## src/rtl/i2s_pkg.sv

```systemverilog
// rtl/i2s_pkg.sv - shared constants and FSM state type for the I2S transmit/receive stages
package i2s_pkg;

    localparam int WIDTH_DEFAULT = 16;

    // Word-select polarity shared with the receive/XOR stage.
    localparam logic WS_LEFT  = 1'b0;
    localparam logic WS_RIGHT = 1'b1;

    typedef enum logic {
        ST_IDLE,
        ST_RUN
    } i2s_state_t;

endpackage

```

## src/rtl/i2s_tx_shifter.sv

```systemverilog
// rtl/i2s_tx_shifter.sv - frame shift register and bit counter driving sd/ws
module i2s_tx_shifter
    import i2s_pkg::*;
#(
    parameter int WIDTH = WIDTH_DEFAULT
) (
    input  logic                 sck,
    input  logic                 rst,
    input  logic                 active,
    input  logic                 load,
    input  logic [2*WIDTH-1:0]   load_data,
    output logic                 sd,
    output logic                 ws,
    output logic                 frame_end
);

    localparam int FRAME = 2 * WIDTH;
    localparam int CW    = $clog2(FRAME);
    localparam logic [CW-1:0] LAST = CW'(FRAME - 1);
    localparam logic [CW-1:0] HALF = CW'(WIDTH - 1);

    logic [FRAME-1:0] sreg;
    logic [CW-1:0]    cnt;

    // cnt holds the number of edges since E0, so LAST marks the edge that closes the frame.
    assign frame_end = active && (cnt == LAST);

    // The register always shifts so it is all-zero once a frame drains, giving sd=0 when idle.
    always_ff @(posedge sck or negedge rst) begin
        if (!rst) begin
            sreg <= '0;
            cnt  <= '0;
            sd   <= 1'b0;
            ws   <= WS_RIGHT;
        end else begin
            sd <= sreg[FRAME-1];
            if (load) begin
                sreg <= load_data;
                cnt  <= '0;
                ws   <= WS_LEFT;
            end else begin
                sreg <= {sreg[FRAME-2:0], 1'b0};
                if (active) begin
                    cnt <= (cnt == LAST) ? '0 : cnt + CW'(1);
                    if (cnt == HALF) begin
                        ws <= WS_RIGHT;
                    end
                end
            end
        end
    end

endmodule

```

## src/rtl/i2s_tx_serializer.sv

```systemverilog
// rtl/i2s_tx_serializer.sv - I2S transmitter: sample handshake, holding register, frame FSM
module i2s_tx_serializer
    import i2s_pkg::*;
#(
    parameter int WIDTH = WIDTH_DEFAULT
) (
    input  logic             sck,
    input  logic             rst,
    input  logic             en,
    input  logic [WIDTH-1:0] smp_left,
    input  logic [WIDTH-1:0] smp_right,
    input  logic             smp_valid,
    output logic             smp_ready,
    output logic             sd,
    output logic             ws,
    output logic             frame_start,
    output logic             underrun,
    output logic             busy
);

    i2s_state_t         state, state_nxt;
    logic [2*WIDTH-1:0] hold_data;
    logic               hold_full;
    logic               frame_end;
    logic               load_now;
    logic               underrun_nxt;
    logic               xfer;

    always_comb begin
        state_nxt    = state;
        load_now     = 1'b0;
        underrun_nxt = 1'b0;
        case (state)
            ST_IDLE: begin
                if (en && hold_full) begin
                    load_now  = 1'b1;
                    state_nxt = ST_RUN;
                end
            end
            ST_RUN: begin
                // en only matters at the frame boundary; an empty hold still starts a silent frame.
                if (frame_end) begin
                    if (en) begin
                        load_now     = 1'b1;
                        underrun_nxt = !hold_full;
                    end else begin
                        state_nxt = ST_IDLE;
                    end
                end
            end
            default: state_nxt = ST_IDLE;
        endcase
    end

    assign smp_ready = !hold_full || load_now;
    assign xfer      = smp_valid && smp_ready;
    assign busy      = (state != ST_IDLE);

    always_ff @(posedge sck or negedge rst) begin
        if (!rst) begin
            state       <= ST_IDLE;
            hold_data   <= '0;
            hold_full   <= 1'b0;
            frame_start <= 1'b0;
            underrun    <= 1'b0;
        end else begin
            state       <= state_nxt;
            frame_start <= load_now;
            underrun    <= underrun_nxt;
            if (xfer) begin
                hold_data <= {smp_left, smp_right};
                hold_full <= 1'b1;
            end else if (load_now) begin
                hold_full <= 1'b0;
            end
        end
    end

    i2s_tx_shifter #(
        .WIDTH(WIDTH)
    ) u_shifter (
        .sck       (sck),
        .rst       (rst),
        .active    (state == ST_RUN),
        .load      (load_now),
        .load_data (hold_full ? hold_data : '0),
        .sd        (sd),
        .ws        (ws),
        .frame_end (frame_end)
    );

endmodule

```

## config.mk

```make
export PLATFORM = asap7
export DESIGN_NAME = i2s_tx_serializer
export DESIGN_NICKNAME = d
export VERILOG_FILES = /design/src/rtl/i2s_pkg.sv /design/src/rtl/i2s_tx_shifter.sv /design/src/rtl/i2s_tx_serializer.sv
export SDC_FILE = /design/constraint.sdc
export NUM_CORES = 1
export LEC_CHECK = 0
export BUFFER_PORTS_ARGS = -buffer_cell BUFx2_ASAP7_75t_R
export CORE_MARGIN = 1
export CORE_UTILIZATION = 45
export CORNER = TC
export CTS_CLUSTER_DIAMETER = 40
export DETAILED_ROUTE_END_ITERATION = 6
export PLACE_DENSITY = 0.72
export SYNTH_ARGS = -nofsm -noshare
export SYNTH_HDL_FRONTEND = slang
export SYNTH_SLANG_ARGS = --single-unit
```

## constraint.sdc

```tcl
# times in ps, capacitances in fF
create_clock -name sck -period 300 [get_ports sck]
set_clock_uncertainty 15 [all_clocks]
set_input_delay 30 -clock sck [delete_from_list [all_inputs] [get_ports sck]]
set_output_delay 30 -clock sck [all_outputs]
set_load 5 [all_outputs]
```

==> impl_metrics.toml, run 1 <==
[run_status]
status = "complete, but fails checks"
violations = "setup timing"

[logic_synthesis]
postSynth.topFlopCell = "DFFASRHQNx1_ASAP7_75t_R"
synth_seq_area_share_pct = 62.62
post_synth.cell_area_avg_um2 = 0.1965
synth_top_area_share_pct = 62.62
synthDistinctLibCells = 27
postSynth.asyncResetShare_pct = 100.0
post_synth_most_frequent_cells = "75 x DFFASRHQNx1_ASAP7_75t_R, 35 x NAND2x1_ASAP7_75t_R, 33 x OA21x2_ASAP7_75t_R"
netlist_top_cells_area = "DFFASRHQNx1_ASAP7_75t_R 63%, OAI22x1_ASAP7_75t_R 10%, OA21x2_ASAP7_75t_R 7.4%"
synth_top_area_cell = "DFFASRHQNx1_ASAP7_75t_R"
yosys_register_bits = 75
netlist_instances = 231
yosys_warnings = 1
synthMostInstantiatedCell = "DFFASRHQNx1_ASAP7_75t_R"
area_of_the_mapped_netlist_um2 = 45.40

[global_routing]
globalRouteOverflowTotal = 0
gr-max-usage-layer = "M2"
grt_pass1_wl_um = 1348
groute.layer.m4.usage_pct = 2.281
globalRouteTotalUtil_pct = 7.073
pin_count_of_the_biggest_net_entering_global_routing = 25
globalRoutem3Util_pct = 13.31
grtUsagem2_pct = 16.27
grt_pass1_vias = 3045

[detailed_routing]
route.detailed.vias_per_inst = 5.644
drt_first_pass_iters = 3
drt-total-wl_um = 802
drt_wl_cell_um = 1.458
dr.first_iter.drc_count = 89
drc = 0
post_route_antenna_net_violation_count = 0
dr_total_vias = 3104

[critical_path]
crit_top_cell = "BUFx3_ASAP7_75t_R"
critical_path_peak_fanout = 2
critPathCaptureType = "output pin"
cp_slowest_stage_delay_ps = 66
cpMaxStageDelayCell = "DFFASRHQNx1_ASAP7_75t_R"
crit_required_ps = 255
path_cells = "BUFx3 > OR4x1 > OAI22x1 > AO21x1 > BUFx3"
cp.arrival_ps = 266
setup.worst_path.start_class = "flop"
critPathTopFamily = "flip-flops"
timing_worst_setup_path_type = "reg2out"
critical_path_buffer_and_inverter_count = 2

[sta]
rsz0062_at_grt = "true"
hold_viol_final = 0
relSlewSlack_pct = 67.75
worstMarginPinSlew_ps = 103.2
setup-tns-final_ps = -10.72
timing.hold.ws_ps = 6.098
layout_setup_ws_ps = -10.72
finalWorstPathRequiredPeriod_ps = 310.7
final-setup-viol-count = 1
share_of_the_cycle_needed_by_the_critical_path_after_routing_pct = 103.6
fmax_mhz = 3218
slew_violations = 0

[layout]
area_growth_syn_to_layout_pct = 39.60
num-fill-cells = 469
final_core_utilization_pct = 65.27
post-route-cell-area_um2 = 63.38
diodes = 0
drive_gt1_share_pct = 48.74
finalNetCount = 509

[floorplanning]
die_footprint_um2 = 145.1
io_pins = 42
initial_utilization_pct = 46.76
die-height_um = 12.04
core_um2 = 97.10
fp.dieW_um = 12.04
num_rows = 36

[pwr]
p_leak_nw = 43.86
p_per_area_nw_per_um2 = 17320
worst_ir_drop_vdd_mv = 5.021

[clocking]
cts.htree.levels = 3
clk_latency_ps = 64
cts-buffers-inserted = 9
tritoncts = "built"
cts_buffer_depth = 2
clock_sinks = 75
clockRootBuffer = "BUFx2_ASAP7_75t_R"
clkTransAtPathRegs_ps = 34

[job]
maxCapViolations = 0

[place]
place_area_um2 = 53.07
finalWeightedCongestion = 0.5133
placement.io_buffers = 41
hpwlAfterDp_um = 499.1

[worst_hold_path]
worst_hold_path_type = "in2reg"
[sequential cells by signal, summed over array words and instances, names as in the netlist]
name	cells
frame_start	1
u_shifter.sd	1
hold_full	1
u_shifter.ws	1
u_shifter.cnt	5
u_shifter.sreg	32
busy	1
underrun	1
hold_data	32
[final timing paths]
check / start / to / slack, ps / cells past startpoint
max: u_shifter.cnt[1]$_DFFE_PN0P_ / smp_ready / -11 / 5
min: smp_right[13] / hold_data[13]$_DFFE_PN0P_ / 6 / 4
max reg2reg: u_shifter.cnt[1]$_DFFE_PN0P_ / u_shifter.sreg[20]$_DFF_PN0_ / 6 / 9
min reg2reg: u_shifter.sreg[23]$_DFF_PN0_ / u_shifter.sreg[24]$_DFF_PN0_ / 30 / 1
max in group asynchronous: rst / u_shifter.ws$_DFFE_PN1P_ / 176 / 5
min in group asynchronous: rst / u_shifter.sreg[1]$_DFF_PN0_ / 15 / 5
[metal layers]
layer / vias to the layer above / wire [um]
M1: 1203 / -
M2: 1728 / 297
M3: 141 / 400
M4: 32 / 68
M5: 0 / 36
M6: 0 / 0
M7: - / 0
[cells by family (layout without fill, tap and decap cells)]
family,after synthesis,after routing,synth area share (%)
AND/OR/NAND/NOR,49,49,9.923
buffers and inverters,28,201,6.455
other,1,75,0.09634
AO/OA/AOI/OAI,78,78,20.91
flip-flops,75,75,62.62
[worst register-to-register path: cells and delay by family, from the launching register on]
| kind | cells | stage delay (ps) |
|---|---|---|
| AND/OR/NAND/NOR | 2 | 53 |
| AO/OA/AOI/OAI | 2 | 34 |
| flip-flops | 1 | 66 |
| buffers and inverters | 5 | 120 |
[area by class of cell]
type	instances	area [um2]	area share, %
clock inverters	1	0.08748	0.1380
inverters	12	0.6853	1.081
repair buffers	173	13.50	21.30
multi-input cells	127	14.00	22.08
well taps	72	2.100	3.313
flip-flops and latches	75	28.43	44.86
clock buffers	15	1.298	2.047
tie cells	75	3.281	5.176
[metrics by stage]
stage | worst slack, ps | cells | power, mW
2_1_floorplan | 20.71 | 305 | 0.8352
3_3_place_gp | 15.98 | 419 | 0.8787
3_5_place_dp | 18.36 | 419 | 0.8824
4_1_cts | -14.24 | 529 | 1.077
5_1_grt | -23.38 | 550 | 1.134
6_report | -10.72 | 550 | 1.098
[timing repair]
action | CTS | global route
hold endpoints to repair | 60 | 16
setup endpoints to repair | 1 | 6
setup buffers | 6 | 5
hold buffers | 88 | 16
resized for setup | 1 | 7
pin swaps | 3 | 4
[where the power goes]
group          internal, mW  switching [mW]  total (mW)
clock network        0.0666          0.0962       0.163
registers             0.457          0.0938       0.551
logic                 0.223           0.161       0.384
[layout by cell type, fill, tap and decap left out, types with 2 or more instances in the layout]
cell type,instances
BUFx2_ASAP7_75t_R,157
DFFASRHQNx1_ASAP7_75t_R,75
TIEHIx1_ASAP7_75t_R,75
NAND2x1_ASAP7_75t_R,35
OA21x2_ASAP7_75t_R,33
OAI22x1_ASAP7_75t_R,32
BUFx3_ASAP7_75t_R,21
INVx1_ASAP7_75t_R,10
OAI21x1_ASAP7_75t_R,4
BUFx4f_ASAP7_75t_R,4
AO21x1_ASAP7_75t_R,3
AOI21x1_ASAP7_75t_R,3
OR3x1_ASAP7_75t_R,3
BUFx6f_ASAP7_75t_R,3
OR2x2_ASAP7_75t_R,2
AND2x2_ASAP7_75t_R,2
OA211x2_ASAP7_75t_R,2
BUFx8_ASAP7_75t_R,2
(Power assumes the default switching activity.)
==> run 2: changes to the inputs <==
--- a/config.mk
+++ b/config.mk
@@ -12,6 +12,7 @@
 export CTS_CLUSTER_DIAMETER = 40
 export DETAILED_ROUTE_END_ITERATION = 6
 export PLACE_DENSITY = 0.72
+export SETUP_SLACK_MARGIN = 50.0
 export SYNTH_ARGS = -nofsm -noshare
 export SYNTH_HDL_FRONTEND = slang
 export SYNTH_SLANG_ARGS = --single-unit
==> run 2 against run 1 <==
The flow still finishes with violations (setup timing). Sequential power up 3.6%. Die area unchanged. Worst setup slack gained 3.6 ps. Design area increased by 11%. Global-route usage increased by 0.96 points. Register-to-register slack worse by 13 ps. Critical path type is now reg2reg.
==> impl_metrics.toml, run 2 (synthesized netlist as in run 1, its figures left out) <==
[layout]
diodes = 0
layoutNonFillerInstCount = 574
area_growth_syn_to_layout_pct = 54.34
layout_commonest_cell = "BUFx2_ASAP7_75t_R"
layout_common_cells = "156 x BUFx2_ASAP7_75t_R, 75 x DFFASRHQNx1_ASAP7_75t_R, 75 x TIEHIx1_ASAP7_75t_R"
finalNetCount = 534
num-fill-cells = 423
post-route-cell-area_um2 = 70.07
drive_gt1_share_pct = 57.57
leading_registers_by_flop_count = "hold_data x32, u_shifter.sreg x32, u_shifter.cnt x5"

[critical_path]
critPathCaptureType = "flop"
critical_path_peak_fanout = 5
setup.worst_path.start_class = "flop"
crit_required_ps = 330
timing_worst_setup_path_type = "reg2reg"
cp.arrival_ps = 337

[floorplanning]
initial_utilization_pct = 46.76
fp.dieW_um = 12.04
num_rows = 36
io_pins = 42
die-height_um = 12.04
die_footprint_um2 = 145.1
core_um2 = 97.10

[place]
placement.io_buffers = 41
place_area_um2 = 54.62
hpwlAfterDp_um = 489.5
finalWeightedCongestion = 0.5018
post-place-ws_ps = 17.57
placed_cells = 414

[global_routing]
pin_count_of_the_biggest_net_entering_global_routing = 29
globalRouteOverflowTotal = 0
globalRouteTotalUtil_pct = 8.034
grt_pass1_wl_um = 1506
grt_pass1_vias = 3151

[sta]
final-setup-viol-count = 26
layout_setup_ws_ps = -7.092
fmax_mhz = 3256
share_of_the_cycle_needed_by_the_critical_path_after_routing_pct = 102.4
finalWorstPathRequiredPeriod_ps = 307.1
relSlewSlack_pct = 62.02
rsz0062_at_grt = "true"
hold_viol_final = 0
worstMarginPinSlew_ps = 121.5
slew_violations = 0

[detailed_routing]
route.detailed.vias_per_inst = 5.685
wl_m4_um = 81
drt_first_pass_iters = 3
wirelength_m2_um = 312
drt_wl_cell_um = 1.575
dr.first_iter.drc_count = 97
dr_total_vias = 3263
post_route_antenna_net_violation_count = 0
drt-total-wl_um = 904
drc = 0
m3_length_um = 470

[clocking]
cts_buffer_depth = 2
clk_latency_ps = 66
tritoncts = "built"
cts.htree.levels = 3
clock_sinks = 75
clockRootBuffer = "BUFx2_ASAP7_75t_R"
cts-buffers-inserted = 9
clkTransAtPathRegs_ps = 35

[pwr]
worst_ir_drop_vdd_mv = 5.462
power.share.combinational_pct = 38.6
seqPwrFrac_pct = 47.5
p_int_mw = 0.8057
p_leak_nw = 59.15
power.switching_fraction_pct = 32.95
switching_power_mw = 0.3960
clock_power_share_pct = 13.9
p_per_area_nw_per_um2 = 17150

[run_status]
violations = "setup timing"
status = "complete, but fails checks"

[worst_hold_path]
worst_hold_path_type = "in2async"

[job]
maxCapViolations = 0
## run 2: cell type report
class,instances,area (um2),area share (%)
Clock buffer,12,1.137,1.623
Inverter,12,0.6853,0.9779
Tie cell,75,3.281,4.682
Multi-Input combinational cell,127,15.94,22.74
Clock inverter,3,0.2479,0.3537
Tap cell,72,2.100,2.996
Sequential cell,75,28.43,40.57
Timing Repair Buffer,198,18.25,26.05
## run 2: repair_timing
action	CTS	global route
pin swaps	8	6
hold buffers	101	6
resized for setup	32	18
gates cloned	9	1
hold endpoints to repair	66	6
setup endpoints to repair	66	71
setup buffers	15	13
## run 2: path summary, 6_finish.rpt
check	from	end	slack, ps	cells past startpoint
max	u_shifter.cnt[2]$_DFFE_PN0P_	u_shifter.sreg[4]$_DFF_PN0_	-7	7
min	rst	u_shifter.ws$_DFFE_PN1P_	12	5
max reg2reg	u_shifter.cnt[2]$_DFFE_PN0P_	u_shifter.sreg[4]$_DFF_PN0_	-7	7
min reg2reg	u_shifter.sreg[16]$_DFF_PN0_	u_shifter.sreg[17]$_DFF_PN0_	28	1
max in group asynchronous	rst	hold_data[21]$_DFFE_PN0P_	192	5
min in group sck	smp_right[12]	hold_data[12]$_DFFE_PN0P_	15	5
## run 2: power by group through the flow
stage               clock, mW  sequential [mW]  combinational (mW)
floorplan                   0            0.571               0.312
global placement            0            0.582               0.340
detailed placement          0            0.582               0.345
CTS                     0.168            0.570               0.427
global route            0.177            0.578               0.485
finish                  0.167            0.571               0.464
## run 2: worst max-delay path: stages (launching register included)
cell	delay, ps
DFFASRHQNx1_ASAP7_75t_R	67
BUFx3_ASAP7_75t_R	24
OR5x1_ASAP7_75t_R	49
AND2x2_ASAP7_75t_R	26
OR3x2_ASAP7_75t_R	46
BUFx6f_ASAP7_75t_R	25
BUFx6f_ASAP7_75t_R	20
OAI22x1_ASAP7_75t_R	14
## run 2: per-stage QoR
step / utilization [%] / setup TNS (ps) / power [mW] / hold slack, ps
2_1_floorplan: - / 0 / 0.8832 / -11.67
3_3_place_gp: 56.25 / 0 / 0.9220 / 32.30
3_5_place_dp: 56.25 / 0 / 0.9274 / 32.55
4_1_cts: 69.29 / -20.89 / 1.165 / 0.2673
5_1_grt: 72.16 / -271.3 / 1.240 / 8.074
6_report: 72.16 / -121.3 / 1.202 / 11.67
## run 2: layer usage
layer / track usage, % / up-vias / part of all wire (%)
M3: 16.67 / 185 / 52
M7: 0 / - / 0
M5: 3.086 / 0 / 4.4
M2: 17.30 / 1792 / 35
M4: 2.308 / 35 / 9.0
M1: - / 1251 / -
M6: 0 / 0 / 0
==> run 3: changes to the inputs <==
--- a/config.mk
+++ b/config.mk
@@ -11,7 +11,7 @@
 export CORNER = TC
 export CTS_CLUSTER_DIAMETER = 40
 export DETAILED_ROUTE_END_ITERATION = 6
-export PLACE_DENSITY = 0.72
+export PLACE_DENSITY = 0.74
 export SETUP_SLACK_MARGIN = 50.0
 export SYNTH_ARGS = -nofsm -noshare
 export SYNTH_HDL_FRONTEND = slang
==> constraint.sdc (replaced) <==
# times in ps, capacitances in fF
create_clock -name sck -period 256 [get_ports sck]
set_clock_uncertainty 15 [all_clocks]
set_input_delay 25.6 -clock sck [delete_from_list [all_inputs] [get_ports sck]]
set_output_delay 25.6 -clock sck [all_outputs]
set_load 5 [all_outputs]
==> run 3 against run 2 <==
The run still ends with setup timing unresolved. Register-to-register slack worse by 46 ps. Design area shrank 0.17%. Utilization is 0.12 points lower. Global-route usage is 0.53 points higher. Largest cell class unchanged. Critical endpoint is now smp_ready. Worst setup slack worse by 49 ps. Combinational power increased by 20%. Flip-flop and latch count unchanged. Via count grew 5.0%. Die area is the same.
==> impl_metrics.toml, run 3 (synthesized netlist as in run 1, its figures left out) <==
[run_status]
status = "complete, but fails checks"
violations = "setup timing"

[critical_path]
path_cells = "BUFx3 > OR4x1 > OAI22x1 > AO21x2 > BUFx6f"
cpMaxStageDelayCell = "DFFASRHQNx1_ASAP7_75t_R"
critical_path_peak_fanout = 2
cp_slowest_stage_delay_ps = 68
r2r_start = "u_shifter.cnt[2]$_DFFE_PN0P_"
worst_setup_path_startpoint = "u_shifter.cnt[2]$_DFFE_PN0P_"
crit_required_ps = 215
setup.worst_path.start_class = "flop"
critPathCaptureType = "output pin"
cp.arrival_ps = 271
timing_worst_setup_path_type = "reg2out"

[sta]
hold_viol_final = 0
rsz0062_at_grt = "true"
layout_setup_ws_ps = -55.85
relSlewSlack_pct = 66.18
slew_violations = 0
final-setup-viol-count = 69
share_of_the_cycle_needed_by_the_critical_path_after_routing_pct = 121.8
finalWorstPathRequiredPeriod_ps = 311.9
worstMarginPinSlew_ps = 108.2
timing.hold.ws_ps = 6.648
fmax_mhz = 3207

[place]
place_area_um2 = 55.86
placement.io_buffers = 41
hpwlAfterDp_um = 561.5
post-place-ws_ps = -23.19
finalWeightedCongestion = 0.5177

[layout]
leading_registers_by_flop_count = "hold_data x32, u_shifter.sreg x32, u_shifter.cnt x5"
post-route-cell-area_um2 = 69.95
layout_common_cells = "150 x BUFx2_ASAP7_75t_R, 75 x DFFASRHQNx1_ASAP7_75t_R, 75 x TIEHIx1_ASAP7_75t_R"
drive_gt1_share_pct = 58.50
diodes = 0
layout_commonest_cell = "BUFx2_ASAP7_75t_R"
finalNetCount = 537
num-fill-cells = 443
area_growth_syn_to_layout_pct = 54.08
multi_input_area_um2 = 16.08
final_core_utilization_pct = 72.04
sequential_cell_area_um2 = 28.43

[clocking]
clockRootBuffer = "BUFx2_ASAP7_75t_R"
clkTransAtPathRegs_ps = 38
cts-buffers-inserted = 9
tritoncts = "built"
cts_buffer_depth = 2
clk_latency_ps = 65
clock_sinks = 75
cts.htree.levels = 3

[floorplanning]
core_um2 = 97.10
num_rows = 36
io_pins = 42
initial_utilization_pct = 46.76
die_footprint_um2 = 145.1
die-height_um = 12.04
fp.dieW_um = 12.04

[job]
maxCapViolations = 0

[detailed_routing]
dr_total_vias = 3426
drc = 0
dr.first_iter.drc_count = 75
drt-total-wl_um = 948
post_route_antenna_net_violation_count = 0
drt_wl_cell_um = 1.640
drt_first_pass_iters = 3
route.detailed.vias_per_inst = 5.927

[pwr]
worst_ir_drop_vdd_mv = 6.876
p_per_area_nw_per_um2 = 20410
p_leak_nw = 57.68
fin_total_pwr_mw = 1.428

[global_routing]
globalRouteTotalUtil_pct = 8.563
pin_count_of_the_biggest_net_entering_global_routing = 27
grt_pass1_vias = 3404
grt_pass1_wl_um = 1611
globalRouteOverflowTotal = 0

[worst_hold_path]
worst_hold_path_type = "in2async"
-- run 3: layout make-up --
| cell class | count | area share, % |
|---|---|---|
| multi-input cells | 128 | 22.99 |
| inverters | 12 | 0.9796 |
| repair buffers | 200 | 25.53 |
| clock buffers | 13 | 1.834 |
| well taps | 72 | 3.001 |
| tie cells | 75 | 4.689 |
| clock inverters | 3 | 0.3335 |
| flip-flops and latches | 75 | 40.64 |
-- run 3: metal layers --
| metal | GRT usage (%) | vias to the layer above | wire [um] |
|---|---|---|---|
| M7 | 0 | - | 0 |
| M6 | 0 | 0 | 0 |
| M5 | 2.778 | 0 | 29 |
| M4 | 2.335 | 35 | 80 |
| M3 | 17.85 | 183 | 503 |
| M2 | 18.90 | 1946 | 334 |
| M1 | - | 1262 | - |
-- run 3: worst paths after layout --
check,cells after the start,to,slack [ps]
max in group asynchronous,5,u_shifter.ws$_DFFE_PN1P_,134
worst max register to register,6,u_shifter.sreg[13]$_DFF_PN0_,-53
min in group sck,5,hold_data[28]$_DFFE_PN0P_,10
worst max-delay path,5,smp_ready,-56
worst min register to register,1,u_shifter.sreg[28]$_DFF_PN0_,29
worst min-delay path,5,hold_data[28]$_DFFE_PN0P_,7
-- run 3: worst max-delay path: cells and delay by family, from the launching register on --
kind	cells	cell delay (ps)
buf+inv	2	45
compound gates	2	49
simple gates	1	44
flops	1	68
-- run 3: power breakdown --
part           leakage (nW)  total [mW]  switching (mW)  internal [mW]
Clock                  1.72       0.204           0.118         0.0863
Sequential             13.1       0.667           0.131          0.536
Combinational          42.8       0.556           0.219          0.337
-- run 3: timing repair --
| item | in CTS | in global routing |
|---|---|---|
| gates cloned | 9 | 0 |
| hold endpoints to repair | 61 | 4 |
| pin swaps | 7 | 4 |
| resized for setup | 43 | 9 |
| hold buffers | 101 | 4 |
| setup endpoints to repair | 78 | 80 |
| setup buffers | 19 | 3 |
-- run 3: metrics by stage --
step	setup TNS, ps	instances
3_5_place_dp	-1198	426
3_3_place_gp	-1014	426
4_1_cts	-2758	571
6_report	-2909	578
5_1_grt	-3442	578
2_1_floorplan	-798.0	305
